<file path="config.mk">
export PLATFORM = asap7
export DESIGN_NAME = mem_port_arbiter_flat
export DESIGN_NICKNAME = d
export VERILOG_FILES = /design/src/rtl/mem_port_arbiter_if.sv /design/src/rtl/mem_port_arbiter.sv /design/src/flat_wrapper.sv
export SDC_FILE = /design/constraint.sdc
export NUM_CORES = 1
export LEC_CHECK = 0
export ABC_AREA = 1
export BUFFER_PORTS_ARGS = -buffer_cell BUFx2_ASAP7_75t_R
export CAP_MARGIN = 5
export CORE_ASPECT_RATIO = 0.8
export CORE_MARGIN = 1.2
export CORE_UTILIZATION = 39
export CORNER = TC
export DETAILED_ROUTE_END_ITERATION = 10
export PLACE_DENSITY = 0.92
export SLEW_MARGIN = 20
export SYNTH_ARGS = -nofsm -noshare
export SYNTH_HDL_FRONTEND = slang
export SYNTH_SLANG_ARGS = --single-unit
</file>
<file path="constraint.sdc">
# times in ps, capacitances in fF
create_clock -name clk -period 650 [get_ports clk]
set_input_delay 130 -clock clk [delete_from_list [all_inputs] [get_ports clk]]
set_output_delay 130 -clock clk [all_outputs]
set_load 1 [all_outputs]
</file>
<file path="src/rtl/mem_port_arbiter_if.sv">
// Request/grant/response bundle between the three memory requesters,
// the unified RAM and mem_port_arbiter.
interface mem_port_arbiter_if #(
  parameter int ADDR_W = 12
);
  logic              ld_req;
  logic              ld_we;
  logic [ADDR_W-1:0] ld_addr;
  logic [31:0]       ld_wdata;
  logic [3:0]        ld_be;
  logic              ld_gnt;
  logic              ld_rvalid;

  logic              d_req;
  logic              d_we;
  logic [ADDR_W-1:0] d_addr;
  logic [31:0]       d_wdata;
  logic [3:0]        d_be;
  logic              d_gnt;
  logic              d_rvalid;

  logic              i_req;
  logic [ADDR_W-1:0] i_addr;
  logic              i_gnt;
  logic              i_rvalid;

  logic [31:0]       rsp_rdata;
  logic              rsp_err;

  logic              mem_en;
  logic              mem_we;
  logic [3:0]        mem_be;
  logic [ADDR_W-1:0] mem_addr;
  logic [31:0]       mem_wdata;
  logic [31:0]       mem_rdata;

  modport slave (
    input  ld_req, ld_we, ld_addr, ld_wdata, ld_be,
    output ld_gnt, ld_rvalid,
    input  d_req, d_we, d_addr, d_wdata, d_be,
    output d_gnt, d_rvalid,
    input  i_req, i_addr,
    output i_gnt, i_rvalid,
    output rsp_rdata, rsp_err,
    output mem_en, mem_we, mem_be, mem_addr, mem_wdata,
    input  mem_rdata
  );

  modport master (
    output ld_req, ld_we, ld_addr, ld_wdata, ld_be,
    input  ld_gnt, ld_rvalid,
    output d_req, d_we, d_addr, d_wdata, d_be,
    input  d_gnt, d_rvalid,
    output i_req, i_addr,
    input  i_gnt, i_rvalid,
    input  rsp_rdata, rsp_err,
    input  mem_en, mem_we, mem_be, mem_addr, mem_wdata,
    output mem_rdata
  );
endinterface

</file>
<file path="src/rtl/mem_port_arbiter.sv">
// Single-port unified memory arbiter: loader > data > fetch, with a
// starvation override for fetch and error responses for bad addresses.
module mem_port_arbiter #(
  parameter int MEM_WORDS    = 4096,
  parameter int ADDR_W       = 12,
  parameter int STARVE_LIMIT = 4
) (
  input logic               clk,
  input logic               rst_n,
  mem_port_arbiter_if.slave bus
);

  localparam int CW = $clog2(STARVE_LIMIT + 1);
  localparam logic [ADDR_W:0] LIM_A = (ADDR_W + 1)'(MEM_WORDS);
  localparam logic [CW-1:0]   LIM_S = CW'(STARVE_LIMIT);

  typedef enum logic [1:0] {
    OWN_NONE,
    OWN_LD,
    OWN_D,
    OWN_I
  } owner_e;

  owner_e            win;
  owner_e            owner_q;
  logic              err_q;
  logic [CW-1:0]     starve_q;
  logic              force_i;
  logic              addr_ok;
  logic              sel_we;
  logic [3:0]        sel_be;
  logic [ADDR_W-1:0] sel_addr;
  logic [31:0]       sel_wdata;

  assign force_i = bus.i_req && (starve_q == LIM_S);

  // Conditions are written mutually exclusive so the decoder stays one-hot.
  always_comb begin
    win = OWN_NONE;
    unique case (1'b1)
      rst_n && bus.ld_req:
        win = OWN_LD;
      rst_n && !bus.ld_req && bus.d_req && !force_i:
        win = OWN_D;
      rst_n && !bus.ld_req && bus.i_req && (!bus.d_req || force_i):
        win = OWN_I;
      default:
        win = OWN_NONE;
    endcase
  end

  always_comb begin
    sel_we    = 1'b0;
    sel_be    = 4'h0;
    sel_addr  = '0;
    sel_wdata = 32'h0;
    case (win)
      OWN_LD: begin
        sel_we    = bus.ld_we;
        sel_be    = bus.ld_be;
        sel_addr  = bus.ld_addr;
        sel_wdata = bus.ld_wdata;
      end
      OWN_D: begin
        sel_we    = bus.d_we;
        sel_be    = bus.d_be;
        sel_addr  = bus.d_addr;
        sel_wdata = bus.d_wdata;
      end
      OWN_I: begin
        sel_be   = 4'hF;
        sel_addr = bus.i_addr;
      end
      default: ;
    endcase
  end

  assign addr_ok = ({1'b0, sel_addr} < LIM_A);

  assign bus.ld_gnt    = (win == OWN_LD);
  assign bus.d_gnt     = (win == OWN_D);
  assign bus.i_gnt     = (win == OWN_I);

  assign bus.mem_en    = (win != OWN_NONE) && addr_ok;
  assign bus.mem_we    = sel_we;
  assign bus.mem_be    = sel_be;
  assign bus.mem_addr  = sel_addr;
  assign bus.mem_wdata = sel_wdata;

  always_ff @(posedge clk or negedge rst_n) begin
    if (!rst_n) begin
      owner_q  <= OWN_NONE;
      err_q    <= 1'b0;
      starve_q <= '0;
    end else begin
      owner_q <= win;
      err_q   <= (win != OWN_NONE) && !addr_ok;
      if (bus.i_req && (win != OWN_I)) begin
        if (starve_q != LIM_S)
          starve_q <= starve_q + 1'b1;
      end else begin
        starve_q <= '0;
      end
    end
  end

  assign bus.ld_rvalid = (owner_q == OWN_LD);
  assign bus.d_rvalid  = (owner_q == OWN_D);
  assign bus.i_rvalid  = (owner_q == OWN_I);

  assign bus.rsp_err   = (owner_q != OWN_NONE) && err_q;
  assign bus.rsp_rdata = ((owner_q != OWN_NONE) && !err_q)
                         ? bus.mem_rdata : 32'h0;

endmodule

</file>
<file path="src/flat_wrapper.sv">
// flat-port wrapper written by rule: the top's interface ports become plain ports
module mem_port_arbiter_flat 
#(
  parameter int MEM_WORDS    = 4096,
  parameter int ADDR_W       = 12,
  parameter int STARVE_LIMIT = 4
)
  (clk, rst_n, bus_ld_req, bus_ld_we, bus_ld_addr, bus_ld_wdata, bus_ld_be, bus_ld_gnt, bus_ld_rvalid, bus_d_req, bus_d_we, bus_d_addr, bus_d_wdata, bus_d_be, bus_d_gnt, bus_d_rvalid, bus_i_req, bus_i_addr, bus_i_gnt, bus_i_rvalid, bus_rsp_rdata, bus_rsp_err, bus_mem_en, bus_mem_we, bus_mem_be, bus_mem_addr, bus_mem_wdata, bus_mem_rdata);
  mem_port_arbiter_if #(.ADDR_W(ADDR_W)) bus_i ();
  input logic clk;
  input logic rst_n;
  input wire logic [$bits(bus_i.ld_req)-1:0] bus_ld_req;
  input wire logic [$bits(bus_i.ld_we)-1:0] bus_ld_we;
  input wire logic [$bits(bus_i.ld_addr)-1:0] bus_ld_addr;
  input wire logic [$bits(bus_i.ld_wdata)-1:0] bus_ld_wdata;
  input wire logic [$bits(bus_i.ld_be)-1:0] bus_ld_be;
  output wire logic [$bits(bus_i.ld_gnt)-1:0] bus_ld_gnt;
  output wire logic [$bits(bus_i.ld_rvalid)-1:0] bus_ld_rvalid;
  input wire logic [$bits(bus_i.d_req)-1:0] bus_d_req;
  input wire logic [$bits(bus_i.d_we)-1:0] bus_d_we;
  input wire logic [$bits(bus_i.d_addr)-1:0] bus_d_addr;
  input wire logic [$bits(bus_i.d_wdata)-1:0] bus_d_wdata;
  input wire logic [$bits(bus_i.d_be)-1:0] bus_d_be;
  output wire logic [$bits(bus_i.d_gnt)-1:0] bus_d_gnt;
  output wire logic [$bits(bus_i.d_rvalid)-1:0] bus_d_rvalid;
  input wire logic [$bits(bus_i.i_req)-1:0] bus_i_req;
  input wire logic [$bits(bus_i.i_addr)-1:0] bus_i_addr;
  output wire logic [$bits(bus_i.i_gnt)-1:0] bus_i_gnt;
  output wire logic [$bits(bus_i.i_rvalid)-1:0] bus_i_rvalid;
  output wire logic [$bits(bus_i.rsp_rdata)-1:0] bus_rsp_rdata;
  output wire logic [$bits(bus_i.rsp_err)-1:0] bus_rsp_err;
  output wire logic [$bits(bus_i.mem_en)-1:0] bus_mem_en;
  output wire logic [$bits(bus_i.mem_we)-1:0] bus_mem_we;
  output wire logic [$bits(bus_i.mem_be)-1:0] bus_mem_be;
  output wire logic [$bits(bus_i.mem_addr)-1:0] bus_mem_addr;
  output wire logic [$bits(bus_i.mem_wdata)-1:0] bus_mem_wdata;
  input wire logic [$bits(bus_i.mem_rdata)-1:0] bus_mem_rdata;
  assign bus_i.ld_req = bus_ld_req;
  assign bus_i.ld_we = bus_ld_we;
  assign bus_i.ld_addr = bus_ld_addr;
  assign bus_i.ld_wdata = bus_ld_wdata;
  assign bus_i.ld_be = bus_ld_be;
  assign bus_ld_gnt = bus_i.ld_gnt;
  assign bus_ld_rvalid = bus_i.ld_rvalid;
  assign bus_i.d_req = bus_d_req;
  assign bus_i.d_we = bus_d_we;
  assign bus_i.d_addr = bus_d_addr;
  assign bus_i.d_wdata = bus_d_wdata;
  assign bus_i.d_be = bus_d_be;
  assign bus_d_gnt = bus_i.d_gnt;
  assign bus_d_rvalid = bus_i.d_rvalid;
  assign bus_i.i_req = bus_i_req;
  assign bus_i.i_addr = bus_i_addr;
  assign bus_i_gnt = bus_i.i_gnt;
  assign bus_i_rvalid = bus_i.i_rvalid;
  assign bus_rsp_rdata = bus_i.rsp_rdata;
  assign bus_rsp_err = bus_i.rsp_err;
  assign bus_mem_en = bus_i.mem_en;
  assign bus_mem_we = bus_i.mem_we;
  assign bus_mem_be = bus_i.mem_be;
  assign bus_mem_addr = bus_i.mem_addr;
  assign bus_mem_wdata = bus_i.mem_wdata;
  assign bus_i.mem_rdata = bus_mem_rdata;
  mem_port_arbiter #(.MEM_WORDS(MEM_WORDS), .ADDR_W(ADDR_W), .STARVE_LIMIT(STARVE_LIMIT)) u_core (.clk(clk), .rst_n(rst_n), .bus(bus_i));
endmodule
</file>
Word-level counts from Yosys, hierarchy flattened
Index checks and enable logic that the tools add are counted.
- add/subtract/negate cells: 1
- equal/unequal tests: 10
- mux-type cells: 8
- reductions and logical operators: 14
- operators by type and width (kind ; count):
    $pmux 32 s2 ; 1
    $pmux 12 s3 ; 1
    $mux 32 ; 1
    $pmux 4 s3 ; 1
    $eq 2x2->1 const B ; 4
    $logic_and 1x1->1 ; 8
    $mux 3 ; 2
    $pmux 2 s3 ; 1
    $eq 2x1->1 const B ; 2
    $ne 2x2->1 const B ; 2
    $reduce_bool 2->1 ; 2
    $add 3x1->3 const B ; 1
    $eq 3x3->1 const B ; 1
    $logic_not 1->1 ; 3
    $ne 3x3->1 const B ; 1
    $pmux 1 s2 ; 1
    $logic_or 1x1->1 ; 1
- register bits after elaboration: 5
- output and inout bits: 89
- word-level logic and storage cells: 35

Longest topological paths before layout
Gate-level depths: netlist (run 1).
- depth in word-level cells: 8
- mapped depth: 8
- mapped depth without buffers: 6

Least setup slack after synthesis (run 1)
No wires, ideal clock.
- path type: input -> output
- start point: input port bus_ld_req
- end point: output port bus_mem_wdata[0]
- data arrival time: 272.1 ps
- required time: 520.0 ps
- slack: 247.9 ps
- stages: 7
- buffers on the path: 2
- cell sequence: BUFx3 INVx2 NAND2x1 INVx2 NAND2x2 BUFx6f OAI22x1
- word-level cells in the longest chain between the ends: 7
- elaborated cells between the ends (all ways): 11
- classes of those cells: 2 x eq/ne; 2 x mux; 7 x reduce/logical
- RTL lines (element ; line ; text):
    start: declaration ; flat_wrapper.sv:12 ; input wire logic [$bits(bus_i.ld_req)-1:0] bus_ld_req;
    $logic_not 1->1 ; mem_port_arbiter.sv:43, mem_port_arbiter.sv:45 ;
    $logic_and 1x1->1 ; mem_port_arbiter.sv:43, mem_port_arbiter.sv:45 ;
    $logic_and 1x1->1, on equally long branches (2 in series) ; mem_port_arbiter.sv:45, mem_port_arbiter.sv:43 ;
    $pmux 2 s3 (*) ; mem_port_arbiter.sv:40 ; unique case (1'b1)
    $eq 2x2->1 or $eq 2x1->1 (tied branches) ; mem_port_arbiter.sv:57 ; case (win)
    $pmux 32 s2 (*) ; mem_port_arbiter.sv:57 ;
    end: declaration ; flat_wrapper.sv:36 ; output wire logic [$bits(bus_i.mem_wdata)-1:0] bus_mem_wdata;
Mark *: on every way between the ends. The rest lies on a longest branch, timed or not.

Worst setup path in the final report (run 1)
- start point: input port bus_ld_req
- end point: output port bus_mem_en
- word-level cells in the longest chain between the ends: 6
- elaborated cells between the ends (all ways): 9
- classes of those cells: 1 x mux; 8 x reduce/logical
- RTL lines (element ; line ; text):
    $logic_not 1->1 ; mem_port_arbiter.sv:43, mem_port_arbiter.sv:45 ;
    $logic_and 1x1->1 ; mem_port_arbiter.sv:43, mem_port_arbiter.sv:45 ;
    $logic_and 1x1->1, on equally long branches (2 in series) ; mem_port_arbiter.sv:45, mem_port_arbiter.sv:43 ;
    $pmux 2 s3 (*) ; mem_port_arbiter.sv:40 ;
    $reduce_bool 2->1 (*) ; mem_port_arbiter.sv:84 ; assign bus.mem_en = (win != OWN_NONE) && addr_ok;
    end: declaration ; flat_wrapper.sv:32 ; output wire logic [$bits(bus_i.mem_en)-1:0] bus_mem_en;
Marks and branches as above.

==> impl_metrics.env, run 1 <==
export IMPL_crit_fanout=18
export IMPL_dpl_hpwl_um=958.1
export IMPL_dieWidth_um=11.35
export IMPL_first_iter_violations=106
export IMPL_busiest_layer="M3"
export IMPL_outcome="finished clean"
export IMPL_hold_buffers=0
export IMPL_grt_use_total_pct=11.27
export IMPL_vias_per_cell=5.981
export IMPL_fin_util_pct=70.32
export IMPL_cap_violations=0
export IMPL_nets=626
export IMPL_grt_max_degree=36
export IMPL_cts_sinks=5
export IMPL_die_area_sq_um=108.5
export IMPL_slew_limit_headroom_pct=31.43
export IMPL_cts_inserted_buffers=3
export IMPL_use_m3_pct=20.52
export IMPL_critPathArrivalTime_ps=402
export IMPL_setup_violations=0
export IMPL_ff_latch_area_sq_um=1.895
export IMPL_wl_per_cell_um=2.004
export IMPL_min_period_ps=532.1
export IMPL_diodes=0
export IMPL_ys_types=24
export IMPL_syn_inst=255
export IMPL_dieHeight_um=9.558
export IMPL_fin_worst_skew_ps=1.866
export IMPL_start_util_pct=41.78
export IMPL_p_leak_uw=0.03579
export IMPL_fill_cells=311
export IMPL_tightest_slew_ps=219.4
export IMPL_criticalPathCategory="input pin to output port"
export IMPL_drt_pass1_iter_count=4
export IMPL_hold_class="register to register"
export IMPL_synthArstFlopShare_pct=100.0
export IMPL_multi_input_area_sq_um=17.25
export IMPL_maxSlewViolCount=0
export IMPL_post_cts_setup_buffer_count=0
export IMPL_cts_resized=0
export IMPL_wl_mm=1.058
export IMPL_drcViolationCount=0
export IMPL_setup_worst_path_end_class="output port"
export IMPL_yosys_most_used_dff="DFFASRHQNx1"
export IMPL_grt_pass1_vias=3162
export IMPL_core_area_sq_um=59.78
export IMPL_m2_usage_pct=19.41
export IMPL_cp_start_kind="input pin"
export IMPL_period_share_pct=81.85
export IMPL_io_buffers=234
export IMPL_hold_slack_ps=75.75
export IMPL_ir_drop_v=0.0004574
export IMPL_insertion_delay_ps=36
export IMPL_grt_pass1_wl_mm=1.549
export IMPL_final_hold_viol_count=0
export IMPL_avgSynthCellArea_sq_um=0.09795
export IMPL_area_growth_pct=68.30
export IMPL_cts_root_buf="BUFx2"
export IMPL_tritoncts="built"
export IMPL_yosys_warnings=1
export IMPL_cp_required_ps=520
export IMPL_final_antenna_net_count=0
export IMPL_rsz0062_at_grt="false"
export IMPL_htree_levels=1
export IMPL_cts_path_max_buffers=2
export IMPL_ys_ff_latch=5
export IMPL_gp_congestion=0.6141
export IMPL_use_m4_pct=8.276
export IMPL_cts_clk_slew_worst_paths_ps=13
export IMPL_finalSetupTns_ps=0
export IMPL_layout_drive_gt1_share_pct=58.79
export IMPL_maxClockFrequency_mhz=1880
export IMPL_ios=236
export IMPL_netlist_area_sq_um=24.98
export IMPL_num_vias=3158
export IMPL_power_density_mw_per_mm2=1859
export IMPL_fp_row_count=25
export IMPL_synth_seq_area_share_pct=7.589
export IMPL_grt_ovfl_total=0
power by group:
| group | total (uW) | internal (uW) | switching (uW) |
|---|---|---|---|
| combinational | 60.4 | 32.0 | 28.3 |
| clock | 10.1 | 6.16 | 3.98 |
| sequential | 7.66 | 6.99 | 0.675 |
registers in the layout (all words and copies together), names as in the netlist:
name	count
u_core.owner_q	2
u_core.starve_q	3
worst max-delay path: stages:
cell,delay [ps]
BUFx2,36
INVx2,21
NAND3x1,13
AOI21x1,86
INVx1,60
NAND3x2,23
BUFx2,28
final timing paths:
check                                   start            endpoint  slack, ps  depth (start not counted)
setup / recovery                   bus_ld_req          bus_mem_en        118                          7
hold / removal             u_core.starve_q[0]  u_core.starve_q[0]         76                          2
setup reg to reg           u_core.starve_q[0]   u_core.owner_q[0]        330                          5
hold reg to reg            u_core.starve_q[0]  u_core.starve_q[0]         76                          2
max in group asynchronous               rst_n  u_core.starve_q[1]        522                          1
min in group asynchronous               rst_n  u_core.starve_q[2]        102                          1
cell usage in the layout (no fill, tap or decap), drive strengths merged:
master,Yosys,layout
INV,79,79
NAND2,17,17
NAND3,14,14
AND2,2,2
TIELO,1,1
DFFASRHQN,5,5
NOR2,11,11
AND3,16,16
TIEHI,1,5
OAI21,6,6
XOR2,1,1
OA21,32,32
BUF,22,241
AOI21,14,14
OAI22,33,33
NOR3,1,1
logic make-up after synthesis:
family / share of synthesized area, %
flip-flops: 7.589
other: 0.3503
AO/OA/AOI/OAI: 41.68
AND/OR/NAND/NOR: 26.74
buffers and inverters: 23.00
XOR/XNOR: 0.6421
synthesized netlist by cell type (2+ instances only):
master	instances	area (sq um)
OAI22x1	33	4.811
BUFx4f	2	0.2333
BUFx6f	4	0.5832
AOI21x1	14	1.633
BUFx3	5	0.4374
DFFASRHQNx1	5	1.895
OAI21x1	6	0.6998
INVx2	3	0.1750
OA21x2	32	3.266
NOR2x1	11	0.9623
NAND3x1	13	2.085
INVx1	76	3.324
BUFx2	10	0.7290
NAND2x1	16	1.400
AND3x1	16	1.400
per-stage QoR:
step	cell area [sq um]	setup slack [ps]	std cells	power, uW
3_3_place_gp	41.74	125.4	524	67.20
3_5_place_dp	41.74	117.7	524	68.23
6_report	42.03	118.0	528	78.16
4_1_cts	42.03	119.8	528	78.30
2_1_floorplan	25.15	247.9	259	39.73
5_1_grt	42.03	104.8	528	81.63
metal layers:
metal	up-vias	wire length, um
M4	139	210
M5	0	142
M1	1249	-
M2	1458	277
M3	312	427
M6	0	0
M7	-	0
final cells by class:
type | instances | area share, %
tie cells | 6 | 0.6244
well taps | 50 | 3.469
multi-input cells | 147 | 41.03
repair buffers | 237 | 41.35
inverters | 79 | 8.325
clock buffers | 4 | 0.6937
flip-flops and latches | 5 | 4.509
Note: power is estimated with default switching activity, not from simulation.
==> inputs of run 2 (changes only) <==
--- a/config.mk
+++ b/config.mk
@@ -5,15 +5,15 @@
 export SDC_FILE = /design/constraint.sdc
 export NUM_CORES = 1
 export LEC_CHECK = 0
-export ABC_AREA = 1
+export ABC_AREA = 0
 export BUFFER_PORTS_ARGS = -buffer_cell BUFx2_ASAP7_75t_R
 export CAP_MARGIN = 5
 export CORE_ASPECT_RATIO = 0.8
 export CORE_MARGIN = 1.2
-export CORE_UTILIZATION = 39
+export CORE_UTILIZATION = 29
 export CORNER = TC
 export DETAILED_ROUTE_END_ITERATION = 10
-export PLACE_DENSITY = 0.92
+export PLACE_DENSITY = 0.82
 export SLEW_MARGIN = 20
 export SYNTH_ARGS = -nofsm -noshare
 export SYNTH_HDL_FRONTEND = slang
==> constraint.sdc (replaced) <==
# times in ps, capacitances in fF
create_clock -name clk -period 430 [get_ports clk]
set_input_delay 86 -clock clk [delete_from_list [all_inputs] [get_ports clk]]
set_output_delay 86 -clock clk [all_outputs]
set_load 1 [all_outputs]
==> impl_metrics.env, run 2 <==
export IMPL_grt_use_total_pct=9.936
export IMPL_setup_worst_path_end_class="output port"
export IMPL_post_cts_setup_buffer_count=0
export IMPL_cts_resized=0
export IMPL_diodes=0
export IMPL_crit_family="simple AND/OR/NAND/NOR gates"
export IMPL_fin_worst_skew_ps=1.698
export IMPL_p_leak_uw=0.03376
export IMPL_cts_path_max_buffers=2
export IMPL_grt_pass1_vias=2883
export IMPL_cpMaxStageDelayCell="DFFASRHQNx1"
export IMPL_ys_ff_latch=5
export IMPL_cts_inserted_buffers=3
export IMPL_cp_required_ps=344
export IMPL_rsz0062_at_grt="false"
export IMPL_crit_chain="INVx1, OR3x2, AND2x4, AO32x2, BUFx2"
export IMPL_area_growth_pct=85.47
export IMPL_ff_latch_area_sq_um=1.895
export IMPL_first_iter_violations=131
export IMPL_cts_root_buf="BUFx2"
export IMPL_clkPwrFrac_pct=14.0
export IMPL_slew_limit_headroom_pct=40.14
export IMPL_largestRegisters="u_core.starve_q x3, u_core.owner_q x2"
export IMPL_largest_reg_flops=3
export IMPL_dieWidth_um=11.66
export IMPL_r2r_cells=4
export IMPL_layout_commonest_cell="BUFx2"
export IMPL_grt_ovfl_total=0
export IMPL_cp_start_kind="register"
export IMPL_critPathArrivalTime_ps=308
export IMPL_criticalPathCategory="register to output port"
export IMPL_insertion_delay_ps=36
export IMPL_grt_pass1_wl_mm=1.483
export IMPL_ir_drop_v=0.001123
export IMPL_slowest_delay_ps=84
export IMPL_yosysTopAreaCellShare_pct=21.79
export IMPL_power_density_mw_per_mm2=2884
export IMPL_fp_row_count=26
export IMPL_core_area_sq_um=64.44
export IMPL_cap_violations=0
export IMPL_synthArstFlopShare_pct=100.0
export IMPL_yosysTopAreaCell="AO32x2"
export IMPL_cts_sinks=5
export IMPL_finalSetupTns_ps=0
export IMPL_hold_class="input pin to async pin"
export IMPL_setup_violations=0
export IMPL_power_share_combinational_pct=74.0
export IMPL_synth_most_common_cell="AND2x2"
export IMPL_stdcell_area_sq_um=36.86
export IMPL_tightest_slew_ps=191.5
export IMPL_synth_area_leaders="AO32x2 (22%), AND2x2 (18%), DFFASRHQNx1 (9.5%)"
export IMPL_vias_per_cell=6.774
export IMPL_yosys_most_used_dff="DFFASRHQNx1"
export IMPL_tritoncts="built"
export IMPL_nets=543
export IMPL_cts_clk_slew_worst_paths_ps=12
export IMPL_power_share_sequential_pct=12.0
export IMPL_fin_cells=447
export IMPL_timing_rr_end="u_core.starve_q[2]"
export IMPL_grt_max_degree=50
export IMPL_multi_input_area_sq_um=15.51
export IMPL_syn_inst=177
export IMPL_path_buf_inv=2
export IMPL_dieHeight_um=9.804
export IMPL_drt_pass1_iter_count=4
export IMPL_dp_cells=443
export IMPL_wl_per_cell_um=2.230
export IMPL_final_antenna_net_count=0
export IMPL_switching_share_pct=35.20
export IMPL_mostFrequentLayoutCells="BUFx2 (238), AND2x2 (41), AO32x2 (33), AND3x1 (15), OA211x2 (12)"
export IMPL_ios=236
export IMPL_regToRegSetupSlack_ps=212
export IMPL_place_area_sq_um=36.57
export IMPL_synth_seq_area_share_pct=9.538
export IMPL_io_buffers=234
export IMPL_num_vias=3028
export IMPL_final_hold_viol_count=0
export IMPL_outcome="finished clean"
export IMPL_ys_types=28
export IMPL_avgSynthCellArea_sq_um=0.1123
export IMPL_r2r_start="u_core.starve_q[0]"
export IMPL_crit_fanout=33
export IMPL_wl_um=997
export IMPL_min_period_ps=393.6
export IMPL_htree_levels=1
export IMPL_start_util_pct=30.84
export IMPL_period_share_pct=91.55
export IMPL_yosys_warnings=1
export IMPL_largest_register="u_core.starve_q"
export IMPL_layout_drive_gt1_share_pct=87.59
export IMPL_dpl_hpwl_um=850.2
export IMPL_maxClockFrequency_mhz=2540
export IMPL_maxSlewViolCount=0
export IMPL_gp_congestion=0.5219
export IMPL_hold_buffers=0
export IMPL_ys_top_cells_by_count="AND2x2 (41), AO32x2 (33), BUFx2 (19)"
export IMPL_die_area_sq_um=114.3
export IMPL_fill_cells=350
export IMPL_netlist_area_sq_um=19.87
export IMPL_drcViolationCount=0
export IMPL_p_switching_uw=37.42
export IMPL_p_int_uw=68.85
[run 2: layer usage]
| layer | up-vias | routed length, um | global-route usage [%] |
|---|---|---|---|
| M2 | 1380 | 313 | 18.88 |
| M5 | 0 | 143 | 7.089 |
| M1 | 1125 | - | - |
| M6 | 0 | 0 | 0 |
| M7 | - | 0 | 0 |
| M3 | 360 | 397 | 17.63 |
| M4 | 163 | 141 | 5.493 |
[run 2: worst max path at each step]
stage / depth (start not counted) / startpoint / end / slack (ps)
4_1_cts: 5 / u_core.starve_q[1] / bus_mem_we / 41
3_3_place_gp: 5 / rst_n / bus_mem_addr[1] / 49
5_1_grt: 5 / u_core.starve_q[1] / bus_mem_wdata[29] / 27
2_1_floorplan: 6 / bus_i_req / bus_mem_wdata[0] / 108
6_report: 5 / u_core.starve_q[1] / bus_mem_wdata[0] / 36
3_5_place_dp: 6 / bus_i_req / bus_mem_wdata[27] / 47
[run 2: worst reg2reg max path, delay by kind of cell (launching register included)]
| kind | cells | stage delay (ps) |
|---|---|---|
| and+or+nand+nor | 3 | 91 |
| DFF | 1 | 84 |
| AOI/OAI and AO/OA | 1 | 25 |
[run 2: layout make-up]
type                            instances  area share (%)
Timing Repair Buffer                  235           46.52
Multi-Input combinational cell        140           42.09
Sequential cell                         5           5.142
Tap cell                               52           4.114
Clock buffer                            4          0.7911
Tie cell                                6          0.7120
Inverter                                5          0.6329
[run 2: kinds of logic (layout without fill, tap and decap cells)]
group	after synthesis	count (layout)	share of synthesized area, %
AOI/OAI and AO/OA	71	71	46.15
and+or+nand+nor	68	68	31.11
xor gates and xnor gates	1	1	0.8070
buffers and inverters	30	244	11.96
other	2	6	0.4402
DFF	5	5	9.538
[run 2: power groups by stage]
stage	clock (uW)	combinational [uW]	sequential [uW]
floorplan	0	40.4	12.1
global placement	0	78.2	12.9
detailed placement	0	78.8	12.9
CTS	15.0	79.1	12.7
global route	15.8	82.6	12.9
finish	14.9	78.6	12.7
[run 2: metrics by stage]
stage | hold WS, ps | power (uW) | setup slack [ps] | utilization [%]
after global placement | 80.23 | 91.09 | 49.38 | 56.74
after CTS | 51.05 | 106.8 | 40.92 | 57.19
after floorplan | 64.84 | 52.53 | 108.3 | -
after detailed placement | 81.33 | 91.73 | 46.99 | 56.74
after global routing | 51.07 | 111.3 | 26.52 | 57.19
final | 50.65 | 106.3 | 36.35 | 57.19
==> inputs of run 3 (changes only) <==
--- a/config.mk
+++ b/config.mk
@@ -12,6 +12,7 @@
 export CORE_MARGIN = 1.2
 export CORE_UTILIZATION = 29
 export CORNER = TC
+export CTS_BUF_LIST = BUFx8_ASAP7_75t_R
 export DETAILED_ROUTE_END_ITERATION = 10
 export PLACE_DENSITY = 0.82
 export SLEW_MARGIN = 20
==> impl_metrics.env, run 3 (same netlist as run 2, synthesis figures left out) <==
export IMPL_crit_fanout=33
export IMPL_ir_drop_v=0.001003
export IMPL_wl_per_cell_um=2.244
export IMPL_gp_congestion=0.5219
export IMPL_cap_violations=0
export IMPL_fill_cells=352
export IMPL_place_area_sq_um=36.57
export IMPL_multi_input_area_sq_um=15.51
export IMPL_htree_levels=1
export IMPL_hold_slack_ps=46.81
export IMPL_grt_max_degree=50
export IMPL_maxSlewViolCount=0
export IMPL_hold_class="input pin to async pin"
export IMPL_insertion_delay_ps=41
export IMPL_cts_sinks=5
export IMPL_cp_start_kind="register"
export IMPL_rsz0062_at_grt="false"
export IMPL_crit_cells=5
export IMPL_outcome="finished clean"
export IMPL_layout_commonest_cell="BUFx2"
export IMPL_final_antenna_net_count=0
export IMPL_cp_required_ps=344
export IMPL_cts_root_buf="BUFx8"
export IMPL_min_period_ps=396.1
export IMPL_first_iter_violations=131
export IMPL_largest_reg_flops=3
export IMPL_path_buf_inv=2
export IMPL_slew_limit_headroom_pct=40.42
export IMPL_area_growth_pct=86.86
export IMPL_grt_pass1_vias=2887
export IMPL_critPathArrivalTime_ps=310
export IMPL_regToRegSetupSlack_ps=214
export IMPL_p_leak_uw=0.03423
export IMPL_start_util_pct=30.84
export IMPL_dieWidth_um=11.66
export IMPL_largestRegisters="u_core.starve_q x3, u_core.owner_q x2"
export IMPL_power_density_mw_per_mm2=3287
export IMPL_cts_resized=0
export IMPL_hold_buffers=0
export IMPL_cts_path_max_buffers=2
export IMPL_timing_rr_end="u_core.starve_q[2]"
export IMPL_cts_clk_slew_worst_paths_ps=10
export IMPL_criticalPathCategory="register to output port"
export IMPL_fin_util_pct=57.62
export IMPL_stdcell_area_sq_um=37.14
export IMPL_fin_worst_skew_ps=0.8164
export IMPL_maxClockFrequency_mhz=2524
export IMPL_wl_mm=1.003
export IMPL_largest_register="u_core.starve_q"
export IMPL_tightest_slew_ps=190.7
export IMPL_r2r_start="u_core.starve_q[0]"
export IMPL_total_power_uw=122.1
export IMPL_dpl_hpwl_um=850.2
export IMPL_fp_row_count=26
export IMPL_core_area_sq_um=64.44
export IMPL_drcViolationCount=0
export IMPL_grt_use_total_pct=10.02
export IMPL_vias_per_cell=6.781
export IMPL_ios=236
export IMPL_layout_drive_gt1_share_pct=87.34
export IMPL_r2r_cells=4
export IMPL_finalSetupTns_ps=0
export IMPL_period_share_pct=92.12
export IMPL_final_hold_viol_count=0
export IMPL_cpMaxStageDelayCell="DFFASRHQNx1"
export IMPL_post_cts_setup_buffer_count=0
export IMPL_nets=543
export IMPL_drt_pass1_iter_count=4
export IMPL_ff_latch_area_sq_um=1.895
export IMPL_crit_family="simple AND/OR/NAND/NOR gates"
export IMPL_io_buffers=234
export IMPL_num_vias=3031
export IMPL_setup_violations=0
export IMPL_slowest_delay_ps=83
export IMPL_crit_chain="INVx1, OR3x2, AND2x4, AO32x2, BUFx2"
export IMPL_grt_ovfl_total=0
export IMPL_setup_worst_path_end_class="output port"
export IMPL_mostFrequentLayoutCells="BUFx2 (234), AND2x2 (41), AO32x2 (33), AND3x1 (15), OA211x2 (12)"
export IMPL_diodes=0
export IMPL_die_area_sq_um=114.3
export IMPL_tritoncts="built"
export IMPL_dieHeight_um=9.804
export IMPL_grt_pass1_wl_mm=1.488
export IMPL_cts_inserted_buffers=3
## run 3: changes by cell type in the layout (fill, tap and decap cells not counted), sizes merged
cell  delta
BUF      -1
INV      +1
## run 3: per-layer routing
metal	track usage (%)	routed length [um]
M7	0	0
M6	0	0
M5	7.413	147
M4	5.598	142
M3	17.74	398
M2	18.82	314
## run 3: per-stage QoR
stage / setup WS, ps / instances
after CTS: 36.40 / 447
after global routing: 23.34 / 447
final: 33.87 / 447
after global placement: 49.38 / 443
after floorplan: 108.3 / 181
after detailed placement: 46.99 / 443
## run 3: worst reg2reg max path, delay by kind of cell (launching register included)
kind               cells  stage delay (ps)
AOI/OAI and AO/OA      1               25
and+or+nand+nor        3               91
DFF                    1               83
## run 3: area by class of cell
type / instances / share of cell area [%]
Timing Repair Buffer: 235 / 46.17
Multi-Input combinational cell: 140 / 41.77
Sequential cell: 5 / 5.104
Tap cell: 52 / 4.083
Clock buffer: 3 / 1.413
Tie cell: 6 / 0.7067
Inverter: 5 / 0.6282
Clock inverter: 1 / 0.1178
## run 3: worst max path at each step
stage / start / to / slack, ps
6_report: u_core.starve_q[1] / bus_mem_wdata[0] / 34
5_1_grt: u_core.starve_q[1] / bus_mem_wdata[29] / 23
4_1_cts: u_core.starve_q[1] / bus_mem_we / 36
3_5_place_dp: bus_i_req / bus_mem_wdata[27] / 47
3_3_place_gp: rst_n / bus_mem_addr[1] / 49
2_1_floorplan: bus_i_req / bus_mem_wdata[0] / 108
## run 3: power by group
| group | switching (uW) | internal [uW] |
|---|---|---|
| combinational | 29.7 | 48.8 |
| clock | 6.84 | 23.9 |
| sequential | 2.03 | 10.7 |
| total | 38.6 | 83.4 |
